`config.mk`:
```
export PLATFORM = ihp-sg13g2
export DESIGN_NAME = spi_cmd_ctrl_flat
export DESIGN_NICKNAME = d
export VERILOG_FILES = /design/src/rtl/spi_cmd_ctrl_if.sv /design/src/rtl/spi_cmd_ctrl.sv /design/src/flat_wrapper.sv
export SDC_FILE = /design/constraint.sdc
export NUM_CORES = 1
export LEC_CHECK = 0
export ABC_AREA = 1
export ABC_CLOCK_PERIOD_IN_PS = 5010
export BUFFER_PORTS_ARGS = -buffer_cell sg13g2_buf_2
export CORE_MARGIN = 30
export CORE_UTILIZATION = 50
export CTS_CLUSTER_DIAMETER = 150
export DETAILED_ROUTE_END_ITERATION = 8
export MAX_ROUTING_LAYER = Metal4
export PLACE_DENSITY = 0.73
export REMOVE_ABC_BUFFERS = 1
export SLEW_MARGIN = 10
export SYNTH_ARGS = -nofsm -noshare
export SYNTH_HDL_FRONTEND = slang
export SYNTH_SLANG_ARGS = --single-unit
```
`constraint.sdc`:
```
create_clock -name sys_clk -period 5.01 [get_ports sys_clk]
set_input_delay 0.501 -clock sys_clk [delete_from_list [all_inputs] [get_ports sys_clk]]
set_output_delay 0.501 -clock sys_clk [all_outputs]
set_load 0.1 [all_outputs]
```
`src/rtl/spi_cmd_ctrl_if.sv`:
```
// Host-byte and bus-side signal bundle for the SPI command sequencer.
// The master modport belongs to the sequencer. The slave modport belongs to the SPI byte block and arbiter side.
interface spi_cmd_ctrl_if #(parameter int ADDR_WIDTH = 17);
  logic                  spi_cs_n;
  logic [7:0]            rx_byte;
  logic                  rx_valid;
  logic [7:0]            tx_byte;
  logic                  spi_ready;
  logic                  bus_req;
  logic                  bus_we;
  logic [ADDR_WIDTH-1:0] bus_addr;
  logic [7:0]            bus_wr_data;
  logic                  bus_ack;
  logic [7:0]            bus_rd_data;
  logic                  overrun;

  modport master (
    input  spi_cs_n, rx_byte, rx_valid, bus_ack, bus_rd_data,
    output tx_byte, spi_ready, bus_req, bus_we, bus_addr, bus_wr_data, overrun
  );

  modport slave (
    output spi_cs_n, rx_byte, rx_valid, bus_ack, bus_rd_data,
    input  tx_byte, spi_ready, bus_req, bus_we, bus_addr, bus_wr_data, overrun
  );
endinterface

```
`src/rtl/spi_cmd_ctrl.sv`:
```
// SPI command sequencer: turns host byte frames into single PET bus read/write cycles.
// It also holds the most recent read result for the next SPI byte.
module spi_cmd_ctrl #(
  parameter int ADDR_WIDTH = 17
) (
  input  logic            sys_clk,
  input  logic            sys_reset_n,
  spi_cmd_ctrl_if.master  ctl
);

  typedef enum logic [2:0] {IDLE, ADDR_HI, ADDR_LO, DATA, BUS, DONE} state_t;

  localparam logic [1:0] OP_WRITE      = 2'b00;
  localparam logic [1:0] OP_READ       = 2'b01;
  localparam logic [1:0] OP_WRITE_NEXT = 2'b10;

  state_t                state;
  logic                  cs_n_p0;
  logic                  cs_n_s;
  logic [1:0]            op;
  logic                  a16;
  logic [7:0]            addr_hi;
  logic [ADDR_WIDTH-1:0] last_addr;
  logic [ADDR_WIDTH-1:0] next_addr;

  assign next_addr = last_addr + ADDR_WIDTH'(1);

  function automatic logic [ADDR_WIDTH-1:0] full_addr(input logic hi_bit,
                                                      input logic [7:0] hi,
                                                      input logic [7:0] lo);
    return ADDR_WIDTH'({hi_bit, hi, lo});
  endfunction

  always_ff @(posedge sys_clk) begin
    if (!sys_reset_n) begin
      cs_n_p0         <= 1'b1;
      cs_n_s          <= 1'b1;
      state           <= IDLE;
      op              <= OP_WRITE;
      a16             <= 1'b0;
      addr_hi         <= 8'h00;
      last_addr       <= '0;
      ctl.bus_req     <= 1'b0;
      ctl.bus_we      <= 1'b0;
      ctl.bus_addr    <= '0;
      ctl.bus_wr_data <= 8'h00;
      ctl.tx_byte     <= 8'h00;
      ctl.spi_ready   <= 1'b1;
      ctl.overrun     <= 1'b0;
    end else begin
      cs_n_p0 <= ctl.spi_cs_n;
      cs_n_s  <= cs_n_p0;
      case (state)
        IDLE: begin
          if (!cs_n_s && ctl.rx_valid) begin
            op  <= ctl.rx_byte[7:6];
            a16 <= ctl.rx_byte[0];
            case (ctl.rx_byte[7:6])
              OP_WRITE, OP_READ: state <= ADDR_HI;
              OP_WRITE_NEXT: begin
                ctl.bus_addr <= next_addr;
                state        <= DATA;
              end
              default: begin
                // READ_NEXT is complete with the command byte alone
                ctl.bus_addr  <= next_addr;
                ctl.bus_we    <= 1'b0;
                ctl.bus_req   <= 1'b1;
                ctl.spi_ready <= 1'b0;
                last_addr     <= next_addr;
                state         <= BUS;
              end
            endcase
          end
        end
        ADDR_HI: begin
          if (cs_n_s) begin
            state <= IDLE;
          end else if (ctl.rx_valid) begin
            addr_hi <= ctl.rx_byte;
            state   <= ADDR_LO;
          end
        end
        ADDR_LO: begin
          if (cs_n_s) begin
            state <= IDLE;
          end else if (ctl.rx_valid) begin
            ctl.bus_addr <= full_addr(a16, addr_hi, ctl.rx_byte);
            if (op == OP_WRITE) begin
              state <= DATA;
            end else begin
              ctl.bus_we    <= 1'b0;
              ctl.bus_req   <= 1'b1;
              ctl.spi_ready <= 1'b0;
              last_addr     <= full_addr(a16, addr_hi, ctl.rx_byte);
              state         <= BUS;
            end
          end
        end
        DATA: begin
          if (cs_n_s) begin
            state <= IDLE;
          end else if (ctl.rx_valid) begin
            ctl.bus_wr_data <= ctl.rx_byte;
            ctl.bus_we      <= 1'b1;
            ctl.bus_req     <= 1'b1;
            ctl.spi_ready   <= 1'b0;
            last_addr       <= ctl.bus_addr;
            state           <= BUS;
          end
        end
        BUS: begin
          // Chip select is ignored here: a started bus cycle always runs to its ack
          if (ctl.rx_valid) ctl.overrun <= 1'b1;
          if (ctl.bus_ack) begin
            ctl.bus_req   <= 1'b0;
            ctl.spi_ready <= 1'b1;
            if (!ctl.bus_we) ctl.tx_byte <= ctl.bus_rd_data;
            state <= DONE;
          end
        end
        DONE: begin
          if (cs_n_s) state <= IDLE;
        end
        default: state <= IDLE;
      endcase
    end
  end

endmodule

```
`src/flat_wrapper.sv`:
```
// flat-port wrapper written by rule: the top's interface ports become plain ports
module spi_cmd_ctrl_flat 
#(
  parameter int ADDR_WIDTH = 17
)
  (sys_clk, sys_reset_n, ctl_spi_cs_n, ctl_rx_byte, ctl_rx_valid, ctl_bus_ack, ctl_bus_rd_data, ctl_tx_byte, ctl_spi_ready, ctl_bus_req, ctl_bus_we, ctl_bus_addr, ctl_bus_wr_data, ctl_overrun);
  spi_cmd_ctrl_if #(.ADDR_WIDTH(ADDR_WIDTH)) ctl_i ();
  input  logic sys_clk;
  input  logic sys_reset_n;
  input wire logic [$bits(ctl_i.spi_cs_n)-1:0] ctl_spi_cs_n;
  input wire logic [$bits(ctl_i.rx_byte)-1:0] ctl_rx_byte;
  input wire logic [$bits(ctl_i.rx_valid)-1:0] ctl_rx_valid;
  input wire logic [$bits(ctl_i.bus_ack)-1:0] ctl_bus_ack;
  input wire logic [$bits(ctl_i.bus_rd_data)-1:0] ctl_bus_rd_data;
  output wire logic [$bits(ctl_i.tx_byte)-1:0] ctl_tx_byte;
  output wire logic [$bits(ctl_i.spi_ready)-1:0] ctl_spi_ready;
  output wire logic [$bits(ctl_i.bus_req)-1:0] ctl_bus_req;
  output wire logic [$bits(ctl_i.bus_we)-1:0] ctl_bus_we;
  output wire logic [$bits(ctl_i.bus_addr)-1:0] ctl_bus_addr;
  output wire logic [$bits(ctl_i.bus_wr_data)-1:0] ctl_bus_wr_data;
  output wire logic [$bits(ctl_i.overrun)-1:0] ctl_overrun;
  assign ctl_i.spi_cs_n = ctl_spi_cs_n;
  assign ctl_i.rx_byte = ctl_rx_byte;
  assign ctl_i.rx_valid = ctl_rx_valid;
  assign ctl_i.bus_ack = ctl_bus_ack;
  assign ctl_i.bus_rd_data = ctl_bus_rd_data;
  assign ctl_tx_byte = ctl_i.tx_byte;
  assign ctl_spi_ready = ctl_i.spi_ready;
  assign ctl_bus_req = ctl_i.bus_req;
  assign ctl_bus_we = ctl_i.bus_we;
  assign ctl_bus_addr = ctl_i.bus_addr;
  assign ctl_bus_wr_data = ctl_i.bus_wr_data;
  assign ctl_overrun = ctl_i.overrun;
  spi_cmd_ctrl #(.ADDR_WIDTH(ADDR_WIDTH)) u_core (.sys_clk(sys_clk), .sys_reset_n(sys_reset_n), .ctl(ctl_i));
endmodule
```
# Word-level counts from Yosys, hierarchy flattened
# Cells that the tools add are included.
classes:
  n_bitwise: 2
  muxes: 44
  n_reduce_logical: 19
  addsub: 1
  eq_ne: 20
ops:
  columns: ["op", "n"]
  rows:
  - ["$mux 17", 11]
  - ["$pmux 17 s3", 1]
  - ["$pmux 17 s2", 1]
  - ["$mux 3", 10]
  - ["$pmux 3 s6", 1]
  - ["$add 17x1->17 const B", 1]
  - ["$mux 1", 16]
  - ["$ne 2x2->1 const B", 8]
  - ["$ne 3x2->1 const B", 3]
  - ["$reduce_and 3->1", 3]
  - ["$reduce_and 9->1", 1]
  - ["$pmux 1 s4", 2]
  - ["$reduce_and 8->1", 1]
  - ["$eq 3x2->1 const B", 2]
  - ["$eq 3x3->1 const B", 2]
  - ["$pmux 3 s2", 1]
  - ["$reduce_and 6->1", 1]
  - ["$reduce_and 5->1", 1]
  - ["$logic_not 2->1", 2]
  - ["$ne 2x1->1 const B", 2]
  - ["$reduce_and 2->1", 2]
  - ["$reduce_bool 4->1", 1]
  - ["$eq 3x1->1 const B", 1]
  - ["$logic_not 3->1", 1]
  - ["10 further kinds", 11]
word_totals:
  ff_bits: 70
  wordCells: 100
  output_inout_bits: 37

# Logic depth before layout (Yosys ltp)
# Gate-level depths: netlist of run 1.
logic_depth:
  depth_word: 5
  ltp_mapped: 14
  mapped_depth_nobuf: 13

# Least setup slack after synthesis of run 1
# Ideal clock, no wire load.
synth_path:
  path_type: "in2reg"
  start: "input port ctl_rx_valid"
  end: "register u_core.ctl.bus_wr_data[5] (netlist name)"
  cell_stages: 12
  required_ps: 4886
  path_buffers: 1
  arrival_time_ps: 1579
  setup_slack_ps: 3307
  path_cell_list: "inv_1 > o21ai_1 > o21ai_1 > a21oi_1 > nand2_1 > nor2_1 > nand2_1 > inv_1 > nand2_2 > buf_2 > o21ai_1 > a21oi_1"
synth_via:
  elab_chain_len: 1
synth_lines:
  columns: ["item", "line_no", "source"]
  rows:
  - ["start, declared", "flat_wrapper.sv:12", "input wire logic [$bits(ctl_i.rx_valid)-1:0] ctl_rx_valid;"]
  - ["$reduce_and 3->1 (no source line)", null, null]
# Every way passes these cells.
# A chain may end at the register's enable or synchronous reset.

# Worst setup path in the final report of run 1
layout_path:
  start: "register u_core.state[0]"
  end: "register u_core.last_addr[0]"
layout_via:
  elab_chain_len: 3
layout_lines:
  columns: ["item", "line_no", "source"]
  rows:
  - ["start, declared", "spi_cmd_ctrl.sv:17", "state_t state;"]
  - ["start signal, assigned", "spi_cmd_ctrl.sv:38", "state <= IDLE;"]
  - ["start signal, assigned", "spi_cmd_ctrl.sv:59", "OP_WRITE, OP_READ: state <= ADDR_HI;"]
  - ["start signal, assigned", "spi_cmd_ctrl.sv:62", "state <= DATA;"]
  - ["$eq 3x2->1 or $logic_not 3->1 (tied branches)", "spi_cmd_ctrl.sv:53", "case (state)"]
  - ["$ne 2x2->1 (no source line) (tied with other cells)", null, null]
  - ["$reduce_and 8->1 (no source line)", null, null]
  - ["end signal, assigned", "spi_cmd_ctrl.sv:70", "last_addr <= next_addr;"]
  - ["end signal, assigned", "spi_cmd_ctrl.sv:95", "last_addr <= full_addr(a16, addr_hi, ctl.rx_byte);"]
  - ["end signal, assigned", "spi_cmd_ctrl.sv:108", "last_addr <= ctl.bus_addr;"]
  - ["end, declared", "spi_cmd_ctrl.sv:23", "logic [ADDR_WIDTH-1:0] last_addr;"]
# Parallel ways exist; a longest one is shown, timed or not.

==> results of run 1 <==
==> worst min-delay path by stage <==
stage	end	cells past startpoint
6_report	u_core.cs_n_s	1
3_5_place_dp	u_core.cs_n_s	1
5_1_grt	u_core.cs_n_s	1
3_3_place_gp	u_core.cs_n_s	1
2_1_floorplan	u_core.cs_n_s	1
4_1_cts	u_core.cs_n_s	1
==> routing by layer <==
layer | vias to the layer above | wire [µm] | track usage, %
Metal1 | 1739 | - | -
Metal2 | 1545 | 7490 | 16.6
Metal3 | 135 | 5610 | 9.04
Metal4 | 0 | 832 | 0.407
Metal5 | - | 0 | -
==> cells in the mapped netlist, types with 3 or more instances <==
| master | number |
|---|---|
| a21oi_1 | 82 |
| dfrbpq_1 | 70 |
| o21ai_1 | 65 |
| inv_1 | 54 |
| nand2_1 | 29 |
| a221oi_1 | 22 |
| nor2_1 | 17 |
| buf_1 | 13 |
| nor3_1 | 8 |
| xnor2_1 | 7 |
| nor2b_1 | 6 |
| buf_4 | 5 |
| nand2b_1 | 4 |
| nand3_1 | 4 |
| nand4_1 | 3 |
| nor3_2 | 3 |
==> report_power, final <==
| part | total (mW) | switching (mW) | internal [mW] |
|---|---|---|---|
| sequential | 0.968 | 0.0585 | 0.909 |
| combinational | 0.616 | 0.470 | 0.145 |
| clock | 0.403 | 0.156 | 0.246 |
==> registers in the layout, summed over array words and instances (netlist names) <==
| signal | cells |
|---|---|
| u_core.a16 | 1 |
| u_core.addr_hi | 8 |
| u_core.cs_n_p0 | 1 |
| u_core.cs_n_s | 1 |
| u_core.ctl.bus_addr | 17 |
| u_core.ctl.bus_req | 1 |
| u_core.ctl.bus_we | 1 |
| u_core.ctl.bus_wr_data | 8 |
| u_core.ctl.overrun | 1 |
| u_core.ctl.spi_ready | 1 |
| u_core.ctl.tx_byte | 8 |
| u_core.last_addr | 17 |
| u_core.op | 2 |
| u_core.state | 3 |
==> cell usage in the layout, fill, tap and decap left out, types with 3 or more instances in the layout <==
cell type | Yosys | routed
buf_8 | 2 | 16
xnor2_1 | 7 | 7
dfrbpq_1 | 70 | 70
nor3_2 | 3 | 3
nand2_1 | 29 | 29
nor2_1 | 17 | 17
nand2b_1 | 4 | 4
nor3_1 | 8 | 8
o21ai_1 | 65 | 65
buf_2 | 2 | 57
nand4_1 | 3 | 3
a221oi_1 | 22 | 22
nand3_1 | 4 | 4
tiehi | 1 | 70
a21oi_1 | 82 | 82
buf_1 | 13 | 33
inv_1 | 54 | 64
nor2b_1 | 6 | 6
==> cell type report <==
cell class | instances | area, µm² | area share [%]
Sequential cell | 70 | 3430 | 43.0
Multi-Input combinational cell | 263 | 2520 | 31.6
Timing Repair Buffer | 90 | 757 | 9.49
Tie cell | 70 | 508 | 6.38
Clock buffer | 17 | 392 | 4.92
Inverter | 56 | 308 | 3.87
Clock inverter | 10 | 54.4 | 0.683
==> metrics by stage <==
step	setup WS (ps)	power [mW]	instances	cell area, µm²	hold slack (ps)
detailed placement	2730	1.59	549	7520	263
finish	2890	1.99	576	7970	273
global route	2650	2.08	576	7970	283
floorplan	2770	1.40	459	6770	252
CTS	2880	1.99	576	7970	274
global placement	2880	1.57	549	7520	256
==> critical path, delay by kind of cell, from the launching register on <==
kind	cells	cell delay, ps
AOI/OAI and AO/OA	5	390
buffers and inverters	4	640
DFF	1	260
and+or+nand+nor	5	700
==> cells by family (layout without fill, tap and decap cells) <==
kind of cell,after synthesis,count (layout),share of synthesized area [%]
other,1,70,0.111
buffers and inverters,79,173,8.53
DFF,70,70,52.7
and+or+nand+nor,83,83,11.0
AOI/OAI and AO/OA,171,171,25.7
xor gates and xnor gates,9,9,2.01
==> results by group, run 1 <==
Synth
  • Syn Area/Cell: 15.8 µm²
  • Mapped Area: ~6500 µm²
  • Synth Flop Type: dfrbpq_1
  • Top cells by area, synth: dfrbpq_1 53%, a21oi_1 11%, o21ai_1 9.1%
  • YS warnings: 1
  • Yosys reg bits: 70
  • Cells after synthesis: 413
  • Post-synth top area share: about 53%
  • Yosys top cell by area: dfrbpq_1
  • Synth unique cells: 29
  • Post-synthesis sequential area ratio: 52.7%

GRT
  • Largest net degree at the start of global routing: 17
  • GR Overflow Total: 0
  • Initial antenna violation count: 0
  • Vias in the first global route: 3438
  • Global-route wire length before repair: 22200 µm
  • Tot GR Track Use: 8.70%

Clocking
  • Clock Latency Late Sink: 330 ps
  • H-tree depth: 4
  • Hold_buf cts: 0
  • CTS buffer count: 17
  • CTS tree: done
  • CTS Sinks: 70
  • CTS Buffer Depth: 2
  • CTS root buf: buf_4
  • Post-CTS Setup Bufs: 0
  • CTS clk-pin slew, worst paths: 30 ps
  • # resized after CTS: 0

Routing
  • DRT Wirelength: 13900 µm
  • Antenna Violating Nets Remaining: 0
  • Avg WL per Cell: around 24 µm
  • Drt initial violations: about 280
  • Drt via density: 5.94
  • Total number of vias: 3419
  • 1st-pass router iterations: 5
  • DRC viols: 0

STA
  • Post-layout minimum cycle time: roughly 2100 ps
  • Slew @ Worst Pin: 380 ps
  • TNS Setup: 0 ps
  • Final Hold Viols: 0
  • Tcrit/Tclk final: 42.3%
  • Max-fanout violation count: 1
  • Fmax: about 470 MHz
  • Slew Limit Headroom: between 80% and 90%
  • Clock Skews: 2.59 ps
  • Setup-failing EPs final: 0
  • Slew Limit Fails: 0
  • Unrepaired setup endpoints after global routing: no

Worst setup path
  • Worst-path cell chain: nor2_1, nand2_1, inv_1, o21ai_1, o21ai_1, a21oi_1, nand2_1, nor2_1, nand2_1, inv_1, buf_1, buf_1, o21ai_1, a21oi_1
  • CP max stage delay: around 260 ps
  • R2R depth: 14
  • Crit path launch type: register
  • Data required time of the worst path: between 5000 and 6000 ps
  • Crit Reg-Reg Startpoint: u_core.state[0]
  • Critical-path top delay cell: dfrbpq_1
  • R2R Setup Slk: roughly 2900 ps
  • Crit path max fanout: 8
  • R2r endpoint: u_core.last_addr[0]
  • Crit. End Element: register
  • CP arrival: 2320 ps
  • Kind of critical path: reg -> reg
  • Crit path capture: u_core.last_addr[0]
  • Worst Setup SP: u_core.state[0]

Hold path
  • Hold Startpoint: u_core.cs_n_p0
  • Hold WC Path Type: reg -> reg

Final layout
  • # nets final: around 590
  • # diodes: 0
  • Fill count: 707
  • Layout cell share with drive strength beyond 1: 14.4%
  • Core Util, Final: about three fifths
  • Layout Area Growth over Synthesis: 22.4%

Floorplan
  • Top-Level Pins: 58
  • Number of well taps: 0
  • Height of the die: roughly 170 µm
  • # rows: 30
  • Die area: between 30000 and 40000 µm²
  • Initial Utilization: 50.5%
  • Die Width: 174 µm
  • Core footprint: 12900 µm²

Pwr
  • Lkg Pwr: approximately 340 nW
  • PD cells: ~250 nW/µm²
  • VDD IR max: 4.45 mV

Flow run
  • Max Cap Viol: 0

Status
  • Failing checks: fanout limit
  • Status: finished, violations left

Placed design
  • I/O Buffers: between 50 and 60
  • Final Wtd Congestion: 0.603
  • Detailed Place HPWL: 10900 µm
Power figures use the tool's default switching activity.
==> run 2: changes to the inputs <==
--- a/config.mk
+++ b/config.mk
@@ -6,14 +6,14 @@
 export NUM_CORES = 1
 export LEC_CHECK = 0
 export ABC_AREA = 1
-export ABC_CLOCK_PERIOD_IN_PS = 5010
+export ABC_CLOCK_PERIOD_IN_PS = 1800
 export BUFFER_PORTS_ARGS = -buffer_cell sg13g2_buf_2
 export CORE_MARGIN = 30
 export CORE_UTILIZATION = 50
 export CTS_CLUSTER_DIAMETER = 150
 export DETAILED_ROUTE_END_ITERATION = 8
 export MAX_ROUTING_LAYER = Metal4
-export PLACE_DENSITY = 0.73
+export PLACE_DENSITY = 0.76
 export REMOVE_ABC_BUFFERS = 1
 export SLEW_MARGIN = 10
 export SYNTH_ARGS = -nofsm -noshare
==> constraint.sdc (replaced) <==
create_clock -name sys_clk -period 1.8 [get_ports sys_clk]
set_input_delay 0.18 -clock sys_clk [delete_from_list [all_inputs] [get_ports sys_clk]]
set_output_delay 0.18 -clock sys_clk [all_outputs]
set_load 0.1 [all_outputs]
==> run 2 against run 1 <==
  * The run still ends with fanout limit unresolved
  * Combinational power rose to 2.9 times the previous value
  * Non-clock buffer count up 31
  * Total power rose to 2.8 times the previous value
  * Routed wire length up 0.51%
  * Global-route usage down 0.10 points
  * Critical path depth down 3
==> results by group, run 2 (same netlist as run 1, synthesis figures left out) <==
Worst setup path
  • Crit path capture: u_core.last_addr[14]
  • R2r endpoint: u_core.last_addr[14]
  • CP arrival: 1950 ps (-370 ps)
  • R2R depth: 11 (-3)
  • Worst Setup SP: u_core.last_addr[1]
  • Critical-path top delay cell: dfrbpq_2
  • Worst-path cell chain: nand2_2, nor3_2, nand4_1, buf_2, nor3_2, nand4_1, nor3_2, buf_1, xor2_1, nand2_1, a21oi_1
  • R2R Setup Slk: 50 ps (-2840 ps)
  • Crit. End Element: register
  • CP max stage delay: 200 ps (-60 ps)
  • Crit Reg-Reg Startpoint: u_core.last_addr[1]
  • Crit path max-delay family: simple AND/OR/NAND/NOR gates
  • CP Depth: 11 (-3)
  • Crit path max fanout: 5 (-3)
  • Cell mode on critical path: nor3_2
  • Crit path launch type: register
  • Data required time of the worst path: 2000 ps (-3210 ps)
  • Kind of critical path: reg -> reg
  • Worst Path Buf+Inv: 2 (-2)

STA
  • Setup ws final: 49.9 ps (-2840 ps)
  • Final Hold Viols: 0 (unchanged)
  • Slew Limit Fails: 0 (unchanged)
  • Slew Limit Headroom: 86.1% (+1.2 points)
  • Max-fanout violation count: 1 (unchanged)
  • Unrepaired setup endpoints after global routing: yes
  • Clock Skews: 3.11 ps (+0.522 ps)
  • Slew @ Worst Pin: 350 ps (-30.2 ps)
  • Hold Slack: 54.9 ps (-218 ps)
  • Setup-failing EPs final: 0 (unchanged)
  • Fmax: 571 MHz (+21%)
  • Post-layout minimum cycle time: 1750 ps (-368 ps)
  • Tcrit/Tclk final: 97.2% (+55 points)

Routing
  • Antenna Violating Nets Remaining: 0 (unchanged)
  • Routed length on Metal4: 637 µm (-23%)
  • DRT Metal2 WL: 7810 µm (+4.2%)
  • Avg WL per Cell: 23.1 µm (-4.6%)
  • DRC viols: 0 (unchanged)
  • Metal3 routed wirelength: 5570 µm (-0.82%)
  • 1st-pass router iterations: 4 (-1)
  • Drt via density: 5.74 (-3.4%)
  • Total number of vias: 3482 (+1.8%)
  • DRT Wirelength: 14000 µm (+0.51%)
  • Drt initial violations: 257 (-6.9%)

Floorplan
  • Number of well taps: 0 (unchanged)
  • Height of the die: 174 µm (unchanged)
  • Top-Level Pins: 58 (unchanged)
  • # rows: 30 (unchanged)
  • Die Width: 174 µm (unchanged)
  • Core footprint: 12900 µm² (unchanged)
  • Die area: 30300 µm² (unchanged)
  • Initial Utilization: 50.5% (unchanged)

GRT
  • Largest net degree at the start of global routing: 17 (unchanged)
  • Tot GR Track Use: 8.60% (-0.10 points)
  • Vias in the first global route: 3379 (-1.7%)
  • GR Overflow Total: 0 (unchanged)
  • Initial antenna violation count: 0 (unchanged)
  • Global-route wire length before repair: 21800 µm (-1.7%)

Final layout
  • Fill count: 677 (-4.2%)
  • Final instance area: 8240 µm² (+3.5%)
  • Largest regs: u_core.ctl.bus_addr (17), u_core.last_addr (17)
  • Commonest non-fill, non-tap cells in the layout: 81 x a21oi_1, 70 x tiehi, 67 x dfrbpq_1
  • Commonest non-fill, non-tap cell in the layout: a21oi_1
  • Layout cell share with drive strength beyond 1: 16.3% (+1.9 points)
  • # diodes: 0 (unchanged)
  • Core Util, Final: 63.9% (+2.1 points)
  • # nets final: 620 (+5.3%)
  • Layout Area Growth over Synthesis: 26.6%
  • Fin cells: 607 (+5.4%)

Clocking
  • CTS Sinks: 70 (unchanged)
  • CTS tree: done
  • CTS clk-pin slew, worst paths: 30 ps (about the same)
  • Clock Latency Late Sink: 330 ps (about the same)
  • H-tree depth: 4 (unchanged)
  • CTS buffer count: 17 (unchanged)
  • CTS root buf: buf_4
  • CTS Buffer Depth: 2 (unchanged)

Pwr
  • Clock power frac: 20.1% (-0.2 points)
  • VDD IR max: 11.5 mV (+160%)
  • Combinational Power Share: 31.7% (+0.7 points)
  • Internal power: 3.66 mW (+180%)
  • Reg power frac: 48.2% (-0.5 points)
  • PD cells: 678 nW/µm² (+170%)
  • Total net switching power: 1.93 mW (+180%)
  • Switching share of power: 34.5% (about the same)
  • Lkg Pwr: 330 nW (-3.6%)

Placed design
  • Pre-CTS WS: 22.1 ps (-2710 ps)
  • Post-Place Cells: 563 (+2.6%)
  • Post-Place Cell Area: 7630 µm² (+1.4%)
  • Detailed Place HPWL: 10900 µm (-0.49%)
  • Final Wtd Congestion: 0.593 (-1.8%)
  • I/O Buffers: 57 (unchanged)

Status
  • Status: finished, violations left
  • Failing checks: fanout limit

Hold path
  • Hold WC Path Type: in -> reg

Flow run
  • Max Cap Viol: 0 (unchanged)
-- run 2: power by group through the flow --
| stage | Combinational [mW] | Sequential, mW | Clock (mW) |
|---|---|---|---|
| after floorplan | 0.660 | 3.25 | 0 |
| after global placement | 1.70 | 2.70 | 0 |
| after detailed placement | 1.73 | 2.71 | 0 |
| after CTS | 1.74 | 2.69 | 1.15 |
| after global routing | 1.90 | 2.72 | 1.21 |
| final | 1.77 | 2.70 | 1.12 |
-- run 2: final cells by class --
| cell class | instances | area [µm²] | share of cell area (%) |
|---|---|---|---|
| Clock inverter | 10 | 54.4 | 0.660 |
| Inverter | 56 | 310 | 3.76 |
| Timing Repair Buffer | 121 | 1000 | 12.1 |
| Clock buffer | 17 | 392 | 4.75 |
| Multi-Input combinational cell | 263 | 2540 | 30.9 |
| Sequential cell | 70 | 3430 | 41.7 |
| Tie cell | 70 | 508 | 6.16 |
-- run 2: metrics by stage --
stage / power [mW] / TNS, ps
floorplan: 3.91 / -8690
global placement: 4.40 / 0
detailed placement: 4.44 / 0
CTS: 5.58 / 0
global route: 5.84 / -446
finish: 5.59 / 0
-- run 2: worst min-delay path by stage --
| stage | from | end | slack (ps) | cells past startpoint |
|---|---|---|---|---|
| floorplan | u_core.cs_n_p0 | u_core.cs_n_s | 250 | 1 |
| global placement | u_core.cs_n_p0 | u_core.cs_n_s | 260 | 1 |
| detailed placement | u_core.cs_n_p0 | u_core.cs_n_s | 260 | 1 |
| CTS | ctl_bus_rd_data[2] | u_core.ctl.tx_byte[2] | 40 | 3 |
| global route | ctl_bus_rd_data[3] | u_core.ctl.tx_byte[3] | 30 | 3 |
| finish | ctl_bus_rd_data[5] | u_core.ctl.tx_byte[5] | 50 | 3 |
-- run 2: worst register-to-register path, stage by stage (launching register included) --
cell and delay, ps:
dfrbpq_2 200, nand2_2 80, nor3_2 180, nand4_1 130, buf_2 120, nor3_2 140, nand4_1 190, nor3_2 200
buf_1 120, xor2_1 120, nand2_1 70, a21oi_1 80
-- run 2: per-layer routing --
metal   vias to the layer above  global-route usage, %  share of wire [%]
Metal4                        0                 0.0145                4.5
Metal5                        -                      -                  0
Metal3                      128                   9.03                 40
Metal1                     1796                      -                  -
Metal2                     1558                   16.6                 56
-- run 2: repair_timing --
action                                 4_1_cts  5_1_grt
hold buffers                                 1        0
resized for setup                            0       11
endpoints found under the hold margin        1        0
gates cloned                                 0        0
pin swaps                                    1        9
setup buffers                                1       15
setup endpoints to repair                    4       14
